$ cat src/rtl/countdown_pkg.sv
// Shared types and defaults for the loadable countdown timer.
package countdown_pkg;

  typedef enum logic {
    IDLE  = 1'b0,
    COUNT = 1'b1
  } state_t;

  localparam int DEFAULT_WIDTH = 5;

  // Largest value representable in the given width.
  function automatic int default_load(input int width);
    return (1 << width) - 1;
  endfunction

endpackage

$ cat src/rtl/rst_sync.sv
// Reset synchronizer: asserts asynchronously, releases after two clock edges.
module rst_sync (
  input  logic clk,
  input  logic rst,
  output logic rst_clean
);

  logic [1:0] sync;

  always_ff @(posedge clk or negedge rst) begin
    if (!rst) begin
      sync <= 2'b00;
    end else begin
      sync <= {sync[0], 1'b1};
    end
  end

  assign rst_clean = sync[1];

endmodule

$ cat src/rtl/countdown_counter.sv
// Down-counter with start/ready handshake: loads LOAD_VALUE on start and counts to zero.
module countdown_counter
  import countdown_pkg::*;
#(
  parameter int WIDTH      = DEFAULT_WIDTH,
  parameter int LOAD_VALUE = default_load(WIDTH)
) (
  input  logic             clk,
  input  logic             rst,
  input  logic             start,
  output logic             ready,
  output logic [WIDTH-1:0] q
);

  localparam logic [WIDTH-1:0] LOAD_Q = LOAD_VALUE[WIDTH-1:0];
  localparam logic [WIDTH-1:0] ONE    = {{(WIDTH-1){1'b0}}, 1'b1};

  logic             rst_clean;
  state_t           state;
  state_t           state_nxt;
  logic [WIDTH-1:0] q_nxt;

  rst_sync u_rst_sync (
    .clk       (clk),
    .rst       (rst),
    .rst_clean (rst_clean)
  );

  always_ff @(posedge clk or negedge rst_clean) begin
    if (!rst_clean) begin
      state <= IDLE;
      q     <= '0;
    end else begin
      state <= state_nxt;
      q     <= q_nxt;
    end
  end

  always_comb begin
    state_nxt = state;
    q_nxt     = q;
    case (state)
      IDLE: begin
        if (start) begin
          q_nxt     = LOAD_Q;
          state_nxt = COUNT;
        end
      end
      COUNT: begin
        // Zero is the floor; the edge that sees zero only returns to idle.
        if (q != '0) begin
          q_nxt = q - ONE;
        end else begin
          state_nxt = IDLE;
        end
      end
      default: state_nxt = IDLE;
    endcase
  end

  assign ready = (state == IDLE);

endmodule

$ cat config.mk
export PLATFORM = asap7
export DESIGN_NAME = countdown_counter
export DESIGN_NICKNAME = d
export VERILOG_FILES = /design/src/rtl/countdown_pkg.sv /design/src/rtl/rst_sync.sv /design/src/rtl/countdown_counter.sv
export SDC_FILE = /design/constraint.sdc
export NUM_CORES = 1
export LEC_CHECK = 0
export ABC_AREA = 1
export BUFFER_PORTS_ARGS = -buffer_cell BUFx2_ASAP7_75t_R
export CORE_AREA = 2 2 6.1 6.3
export CORNER = WC
export DETAILED_ROUTE_END_ITERATION = 10
export DIE_AREA = 0 0 8.1 8.3
export GPL_TIMING_DRIVEN = 0
export SETUP_SLACK_MARGIN = 50.0
export SLEW_MARGIN = 20
export SYNTH_ARGS = -nofsm -noshare
export SYNTH_HDL_FRONTEND = slang
export SYNTH_SLANG_ARGS = --single-unit
$ cat constraint.sdc
# times in ps, capacitances in fF
create_clock -name clk -period 298 [get_ports clk]
set_clock_uncertainty 10 [all_clocks]
set_input_delay 0 -clock clk [delete_from_list [all_inputs] [get_ports clk]]
set_output_delay 0 -clock clk [all_outputs]
set_load 5 [all_outputs]
==> metrics.md, run 1 <==
| Metric | Value |
|---|---|
| Share of layout cells above drive strength 1 | 0.506 |
| Leak Pwr | 91.2 nW |
| Unique cell type count in the Yosys netlist | 15 |
| Die Height | 8.30 um |
| Max Cap Viol | 0 |
| Worst EP required | 309 ps |
| Worst Path Max Fanout | 4 |
| # rows | 15 |
| Initial Util | 0.362 |
| Buffer levels on the longest clock path | 2 |
| Final Critical Period | 297 ps |
| Root cell of the clock tree | BUFx2 |
| Setup_tns | 0 ps |
| Yosys warns | 1 |
| Cell Chain, Critical Path | NAND2x2 -> NOR2x2 -> NAND2x1 -> AOI21x1 -> AOI21x1 |
| First-pass GRT wire length | 187 um |
| Crit Path Class | reg -> reg |
| Fin util | 0.596 |
| Reg2Reg Setup Slack | 0.9 ps |
| Seq/Total Area, Yosys | 0.517 |
| Final hold vios | 0 |
| Crit path launch type | register |
| Commonest non-fill, non-tap cell in the layout | BUFx2 |
| Via/cell ratio | 4.20 |
| Nets | 84 |
| Hold Crit Class | in -> async |
| DP Area | 7.68 um2 |
| Final setup fails | 0 |
| CTS tree | built |
| Clk sinks | 8 |
| Total Wirelength | 119 um |
| Final cycle utilization of the critical path | 0.997 |
| Pre-CTS WS | -25.3 ps |
| Worst path most repeated cell | AOI21x1 |
| H-tree depth | 1 |
| Slew @ Worst Pin | 77.7 ps |
| Die area | 67.2 um2 |
| Fin worst setup slack | 0.859 ps |
| Arr. time, crit path | 308 ps |
| Drt wl/cell | 1.09 um |
| Worst-path clk slew | 23 ps |
| DRC viols | 0 |
| Critical Path Stages | 5 |
| PnR Total Power | 0.000182 W |
| Synth Instances | 40 |
| Number of port buffers | 8 |
| R2R Path End | q[1] |
| Finished Cell Area | 9.65 um2 |
| Antenna-violating nets left | 0 |
| Outcome | complete, no violations |
| Router iterations before antenna repair | 3 |
| Final Slew Violations | 0 |
| Pwr dens | 18900 mW/mm2 |
| Critical path's largest stage delay | 107 ps |
| Slowest cell on crit path | DFFASRHQNx1 |
| RSZ-0062 raised after global routing | true |
| Vias in the first global route | 447 |
| I/O pin count | 9 |
| DIE WIDTH | 8.10 um |
| Worst setup path start | q[0] |
| DP HPWL | 82.2 um |
| Largest net degree at the start of global routing | 7 |
| Post-synthesis cell area | 5.86 um2 |
| Reg2Reg Launch Point | q[0] |
| Worst skew pair latency | 54 ps |
| Total overflow reported by the global router | 0 |
| Max VDD drop | 5.06 mV |
| Antenna cells | 0 |
| Syn avg cell area | 0.147 um2 |
| Core area | 16.2 um2 |
| F_max | 3370 MHz |
| GPL Wtd Cong | 0.486 |
| DRT iter0 DRCs | 1 |
| CP Buf/Inv Count | 0 |
| Most frequent cells in the layout | BUFx2, TIEHIx1, DFFASRHQNx1 |
| Worst slew margin | 0.757 |
| Num CTS Buffers | 3 |
| Area Growth Syn to Fin | 64.7% |
| Vias | 458 |
| Yosys reg bits | 8 |
| Crit end category | register |
| Crit-path leading delay family | flip-flops |
| Total GRT Usage | 0.0227 |
| R2R depth | 5 |
-- per-stage QoR --
| stage | hold WS, ps | instances |
|---|---|---|
| after floorplan | -38.2 | 48 |
| after global placement | -17.6 | 86 |
| after detailed placement | -17.0 | 86 |
| after CTS | 11.3 | 105 |
| after global routing | 11.5 | 109 |
| final | 12.5 | 109 |
-- cell families (layout without fill, tap and decap cells) --
family | Yosys count | count (layout) | share of synthesized area
AO/OA/AOI/OAI | 9 | 9 | 0.184
AND/OR/NAND/NOR | 11 | 11 | 0.184
other | 1 | 9 | 0.00746
buffers and inverters | 10 | 41 | 0.0796
flip-flops | 8 | 8 | 0.517
XOR/XNOR | 1 | 1 | 0.0274
-- worst register-to-register path, delay by kind of cell, from the launching register on --
kind            cells  stage delay, ps
simple gates        3              86
flops               1             107
compound gates      2              61
-- worst max path at each step --
stage	slack, ps	end
floorplan	-8	q[1]
global placement	-26	q[3]
detailed placement	-25	q[3]
CTS	5	q[1]
global route	-7	q[1]
finish	0.9	q[1]
-- per-layer routing --
metal / global-route usage / vias to the layer above / routed length, um
M2: 0.0418 / 239 / 49
M5: 0.0156 / 0 / 5
M3: 0.0441 / 21 / 58
M4: 0.0102 / 8 / 5
M1: - / 190 / -
M7: 0 / - / 0
M6: 0 / 0 / 0
-- repair_timing --
action	4_1_cts	5_1_grt
setup endpoints to repair	12	12
gates cloned	0	0
setup buffers	11	4
pin swaps	3	3
hold endpoints to repair	4	0
hold buffers	5	0
resized for setup	9	6
-- registers in the layout, indices dropped and copies added, names as in the netlist --
name and count:
q 5, u_rst_sync.sync 2, state 1
-- area by class of cell --
class / instances / area [um2]
Clock buffer: 3 / 0.219
Inverter: 10 / 0.525
Sequential cell: 8 / 3.03
Tie cell: 9 / 0.394
Fill cell: 102 / 6.53
Timing Repair Buffer: 28 / 2.29
Multi-Input combinational cell: 21 / 2.32
Tap cell: 30 / 0.875
-- synth_stat cells, drive strengths merged --
master / n / area, um2
AOI21: 6 / 0.700
INV: 10 / 0.467
NOR2: 3 / 0.321
XOR2: 1 / 0.160
TIEHI: 1 / 0.0437
AND2: 1 / 0.0875
AOI22: 1 / 0.146
OR3: 1 / 0.0875
DFFASRHQN: 8 / 3.03
AND3: 1 / 0.0875
OAI21: 2 / 0.233
NAND2: 5 / 0.496
-- where the power goes --
group | switching [W] | internal [W]
Sequential | 0.00000926 | 0.0000389
Combinational | 0.0000635 | 0.0000548
Clock | 0.00000762 | 0.00000797
Total | 0.0000804 | 0.000102
Power figures use the tool's default switching activity.
==> run 2, diff against run 1 <==
--- a/config.mk
+++ b/config.mk
@@ -12,6 +12,7 @@
 export DETAILED_ROUTE_END_ITERATION = 10
 export DIE_AREA = 0 0 8.1 8.3
 export GPL_TIMING_DRIVEN = 0
+export MAX_ROUTING_LAYER = M5
 export SETUP_SLACK_MARGIN = 50.0
 export SLEW_MARGIN = 20
 export SYNTH_ARGS = -nofsm -noshare
==> metrics.md, run 2 (synthesis gave the netlist of run 1 again) <==
| Metric | Value |
|---|---|
| H-tree depth | 1 |
| GPL Wtd Cong | 0.537 |
| Combinational share of power | 0.650 |
| Grt M3 use | 0.0441 |
| Pre-CTS WS | -25.4 ps |
| Nets | 84 |
| Seq pwr share | 0.265 |
| DIE WIDTH | 8.10 um |
| Worst hold slack | 12.8 ps |
| I/O pin count | 9 |
| P_int | 0.000102 W |
| Initial Util | 0.362 |
| Number of port buffers | 8 |
| Final hold vios | 0 |
| Vias | 463 |
| Fin worst setup slack | 2.11 ps |
| Worst skew pair latency | 54 ps |
| Commonest non-fill, non-tap cell in the layout | BUFx2 |
| Total Wirelength | 118 um |
| Fillers | 102 |
| Global Route M2 Usage | 0.0407 |
| Share of layout cells above drive strength 1 | 0.506 |
| Arr. time, crit path | 307 ps |
| RSZ-0062 raised after global routing | true |
| GR Util M4 | 0.0114 |
| PnR Total Power | 0.000182 W |
| Worst EP required | 309 ps |
| Die area | 67.2 um2 |
| Antenna-violating nets left | 0 |
| Buffer levels on the longest clock path | 2 |
| Top reg by flops | q |
| Register area | 3.03 um2 |
| Critical Path Stages | 5 |
| Antenna cells | 0 |
| Slowest cell on crit path | DFFASRHQNx1 |
| R2R depth | 5 |
| Area Growth Syn to Fin | 64.7% |
| Cell Chain, Critical Path | NAND2x2 -> NOR2x2 -> NAND2x1 -> AOI21x1 -> AOI21x1 |
| Pwr dens | 18800 mW/mm2 |
| Sw frac | 0.440 |
| Clk sinks | 8 |
| First-pass GRT wire length | 187 um |
| DRC viols | 0 |
| Crit-path leading delay family | flip-flops |
| Total overflow reported by the global router | 0 |
| Die Height | 8.30 um |
| Worst slew margin | 0.758 |
| Max Cap Viol | 0 |
| Crit Path Class | reg -> reg |
| Crit path launch type | register |
| Router iterations before antenna repair | 2 |
| Final Critical Period | 296 ps |
| Area of the multi-input gates | 2.32 um2 |
| DP HPWL | 82.2 um |
| Largest net degree at the start of global routing | 7 |
| Via/cell ratio | 4.25 |
| Final setup fails | 0 |
| CTS tree | built |
| Switching power | 0.0000801 W |
| Clock power frac | 0.085 |
| Crit end category | register |
| Max VDD drop | 5.04 mV |
| Global route hottest layer | M3 |
| Worst Path Max Fanout | 4 |
| Finished Cell Area | 9.65 um2 |
| Num CTS Buffers | 3 |
| Outcome | complete, no violations |
| Slew @ Worst Pin | 77.5 ps |
| Leak Pwr | 91.2 nW |
| # rows | 15 |
| Number of flip-flops in the largest register | 5 |
| Top flop regs | q x5, u_rst_sync.sync x2, state x1 |
| F_max | 3380 MHz |
| Hold Crit Class | in -> async |
| Final cycle utilization of the critical path | 0.993 |
| Core area | 16.2 um2 |
| Most frequent cells in the layout | BUFx2, TIEHIx1, DFFASRHQNx1 |
| CP Buf/Inv Count | 0 |
| DP Area | 7.68 um2 |
| Vias in the first global route | 447 |
| DRT iter0 DRCs | 1 |
| Drt wl/cell | 1.08 um |
| Total GRT Usage | 0.0296 |
| Worst path most repeated cell | AOI21x1 |
| Final Slew Violations | 0 |
| Critical path's largest stage delay | 107 ps |
| Worst-path clk slew | 23 ps |
| Root cell of the clock tree | BUFx2 |
run 2: worst paths after layout:
check | endpoint | start | slack [ps]
setup / recovery | q[1] | q[0] | 2
setup reg to reg | q[1] | q[0] | 2
hold / removal | u_rst_sync.sync[1] | rst | 13
min in group clk | q[4] | start | 23
max in group asynchronous | q[1] | u_rst_sync.sync[1] | 182
hold reg to reg | u_rst_sync.sync[1] | u_rst_sync.sync[0] | 60
run 2: layout make-up:
cell class                      instances  share of cell area
Clock buffer                            3              0.0227
Inverter                               10              0.0544
Multi-Input combinational cell         21               0.240
Sequential cell                         8               0.314
Tap cell                               30              0.0906
Tie cell                                9              0.0408
Timing Repair Buffer                   28               0.237
run 2: power groups by stage:
stage / Clock (W) / Combinational (W) / Sequential, W
after CTS: 0.0000158 / 0.000110 / 0.0000483
after global placement: 0 / 0.0000803 / 0.0000536
final: 0.0000155 / 0.000118 / 0.0000482
after global routing: 0.0000170 / 0.000123 / 0.0000488
after floorplan: 0 / 0.0000638 / 0.0000541
after detailed placement: 0 / 0.0000805 / 0.0000537
run 2: tightest hold or removal path, cell delays in order:
cell and delay, ps:
BUFx2 19, BUFx2 23, BUFx2 23, BUFx2 22, BUFx2 26
run 2: timing repair:
action                     CTS  global route
hold buffers                 5             0
setup buffers               11             4
setup endpoints to repair   12            12
hold endpoints to repair     4             0
gates resized for setup      9             6
pin swaps                    3             3
run 2: per-stage QoR:
| stage | TNS [ps] | util | cells |
|---|---|---|---|
| 2_1_floorplan | -28.1 | - | 48 |
| 3_3_place_gp | -106 | 0.475 | 86 |
| 3_5_place_dp | -104 | 0.475 | 86 |
| 4_1_cts | 0 | 0.571 | 105 |
| 5_1_grt | -18.0 | 0.596 | 109 |
| 6_report | 0 | 0.596 | 109 |
run 2: per-layer routing:
layer | wire length (um) | vias up
M1 | - | 190
M2 | 46 | 244
M3 | 57 | 21
M4 | 8 | 8
M5 | 6 | 0
M6 | 0 | 0
M7 | 0 | -
==> run 3, diff against run 2 <==
--- a/config.mk
+++ b/config.mk
@@ -7,12 +7,15 @@
 export LEC_CHECK = 0
 export ABC_AREA = 1
 export BUFFER_PORTS_ARGS = -buffer_cell BUFx2_ASAP7_75t_R
-export CORE_AREA = 2 2 6.1 6.3
+export CELL_PAD_IN_SITES_DETAIL_PLACEMENT = 1
+export CELL_PAD_IN_SITES_GLOBAL_PLACEMENT = 2
+export CORE_MARGIN = 2
+export CORE_UTILIZATION = 30
 export CORNER = WC
 export DETAILED_ROUTE_END_ITERATION = 10
-export DIE_AREA = 0 0 8.1 8.3
 export GPL_TIMING_DRIVEN = 0
 export MAX_ROUTING_LAYER = M5
+export PLACE_DENSITY_LB_ADDON = 0.1
 export SETUP_SLACK_MARGIN = 50.0
 export SLEW_MARGIN = 20
 export SYNTH_ARGS = -nofsm -noshare
==> metrics.md, run 3 (synthesis gave the netlist of run 1 again) <==
| Metric | Value |
|---|---|
| Area of the multi-input gates | 2.32 um2 |
| Critical path endpoint | q[3] |
| Crit end category | register |
| Hold Crit Class | in -> async |
| Num CTS Buffers | 3 |
| M3 wire length | 74 um |
| Final Critical Period | 294 ps |
| F_max | 3400 MHz |
| Commonest non-fill, non-tap cell in the layout | BUFx2 |
| Router iterations before antenna repair | 2 |
| Drt wl/cell | 1.24 um |
| R2R Path End | q[3] |
| Worst skew pair latency | 55 ps |
| Register area | 3.03 um2 |
| DP HPWL | 97.6 um |
| CTS tree | built |
| Core area | 17.5 um2 |
| Worst-path clk slew | 25 ps |
| Area Growth Syn to Fin | 64.9% |
| Wl on M2 | 43 um |
| # rows | 15 |
| Slew @ Worst Pin | 86.8 ps |
| Top reg by flops | q |
| Worst hold slack | 12.5 ps |
| Total GRT Usage | 0.0342 |
| Number of port buffers | 8 |
| Share of layout cells above drive strength 1 | 0.487 |
| Largest net degree at the start of global routing | 7 |
| Final setup fails | 0 |
| Antenna cells | 0 |
| DRT iter0 DRCs | 4 |
| Number of flip-flops in the largest register | 5 |
| Final hold vios | 0 |
| Pre-CTS WS | -29.6 ps |
| Leak Pwr | 90.3 nW |
| Die area | 70.9 um2 |
| Nets | 83 |
| I/O pin count | 9 |
| Reg2Reg Setup Slack | 4 ps |
| Final cycle utilization of the critical path | 0.987 |
| Die Height | 8.42 um |
| Antenna-violating nets left | 0 |
| Vias in the first global route | 517 |
| H-tree depth | 1 |
| Vias | 457 |
| GPL Wtd Cong | 0.517 |
| Via/cell ratio | 4.23 |
| Final Slew Violations | 0 |
| Total Wirelength | 134 um |
| Arr. time, crit path | 312 ps |
| DIE WIDTH | 8.42 um |
| DRC viols | 0 |
| Outcome | complete, no violations |
| Crit Path Class | reg -> reg |
| Clk sinks | 8 |
| Top flop regs | q x5, u_rst_sync.sync x2, state x1 |
| RSZ-0062 raised after global routing | true |
| Initial Util | 0.335 |
| Root cell of the clock tree | BUFx2 |
| Setup_tns | 0 ps |
| Worst EP required | 316 ps |
| Worst slew margin | 0.729 |
| Pwr dens | 19400 mW/mm2 |
| WL M4 | 6 um |
| First-pass GRT wire length | 221 um |
| Reg2Reg Launch Point | q[1] |
| Max VDD drop | 6.50 mV |
| Worst Path Max Fanout | 4 |
| R2R depth | 5 |
| Fillers | 139 |
| Worst setup path start | q[1] |
| Max Cap Viol | 0 |
| Fin worst setup slack | 3.80 ps |
| Most frequent cells in the layout | BUFx2, TIEHIx1, DFFASRHQNx1 |
| Total overflow reported by the global router | 0 |
| Crit path launch type | register |
| Buffer levels on the longest clock path | 2 |
-- run 3: worst min-delay path by stage --
stage | from | end | slack [ps]
2_1_floorplan | rst | u_rst_sync.sync[0] | -38
3_3_place_gp | rst | u_rst_sync.sync[1] | -18
3_5_place_dp | rst | u_rst_sync.sync[0] | -18
4_1_cts | rst | u_rst_sync.sync[0] | 9
5_1_grt | rst | u_rst_sync.sync[0] | 12
6_report | rst | u_rst_sync.sync[0] | 12
-- run 3: power breakdown --
part	internal (W)	switching (W)	total (W)
clock network	0.00000801	0.00000846	0.0000165
logic	0.0000576	0.0000647	0.000122
registers	0.0000389	0.00000954	0.0000484
total	0.000105	0.0000827	0.000187
-- run 3: timing repair --
action                                 CTS  global route
setup buffers                           13             1
hold buffers                             5             0
gates resized for setup                 12             3
endpoints found under the hold margin    4             0
pin swaps                                4             0
setup endpoints to repair               12            11
-- run 3: routing by layer --
layer  global-route usage  part of all wire
M7                      -                 0
M6                      -                 0
M5                 0.0167             0.067
M4                 0.0142             0.045
M3                 0.0575              0.55
M2                 0.0399              0.32
-- run 3: per-stage QoR --
stage                     instance area [um2]   util  power [W]  cells
after CTS                                9.52  0.544   0.000184    107
after detailed placement                 7.68  0.439   0.000135     86
after floorplan                          6.23      -   0.000118     48
final                                    9.67  0.553   0.000187    108
after global routing                     9.67  0.553   0.000196    108
after global placement                   7.68  0.439   0.000133     86
-- run 3: cell type report --
class                           count  share of cell area
Inverter                           10              0.0558
Multi-Input combinational cell     21               0.240
Sequential cell                     8               0.314
Tie cell                            9              0.0407
Tap cell                           30              0.0905
Clock buffer                        3              0.0226
Timing Repair Buffer               27               0.237
-- run 3: worst max-delay path, cell delays in order, from the launching register on --
cell and delay, ps:
DFFASRHQNx1 109, NAND2x2 37, NOR2x2 26, NAND2x1 23, AOI21x1 34, AOI21x1 25
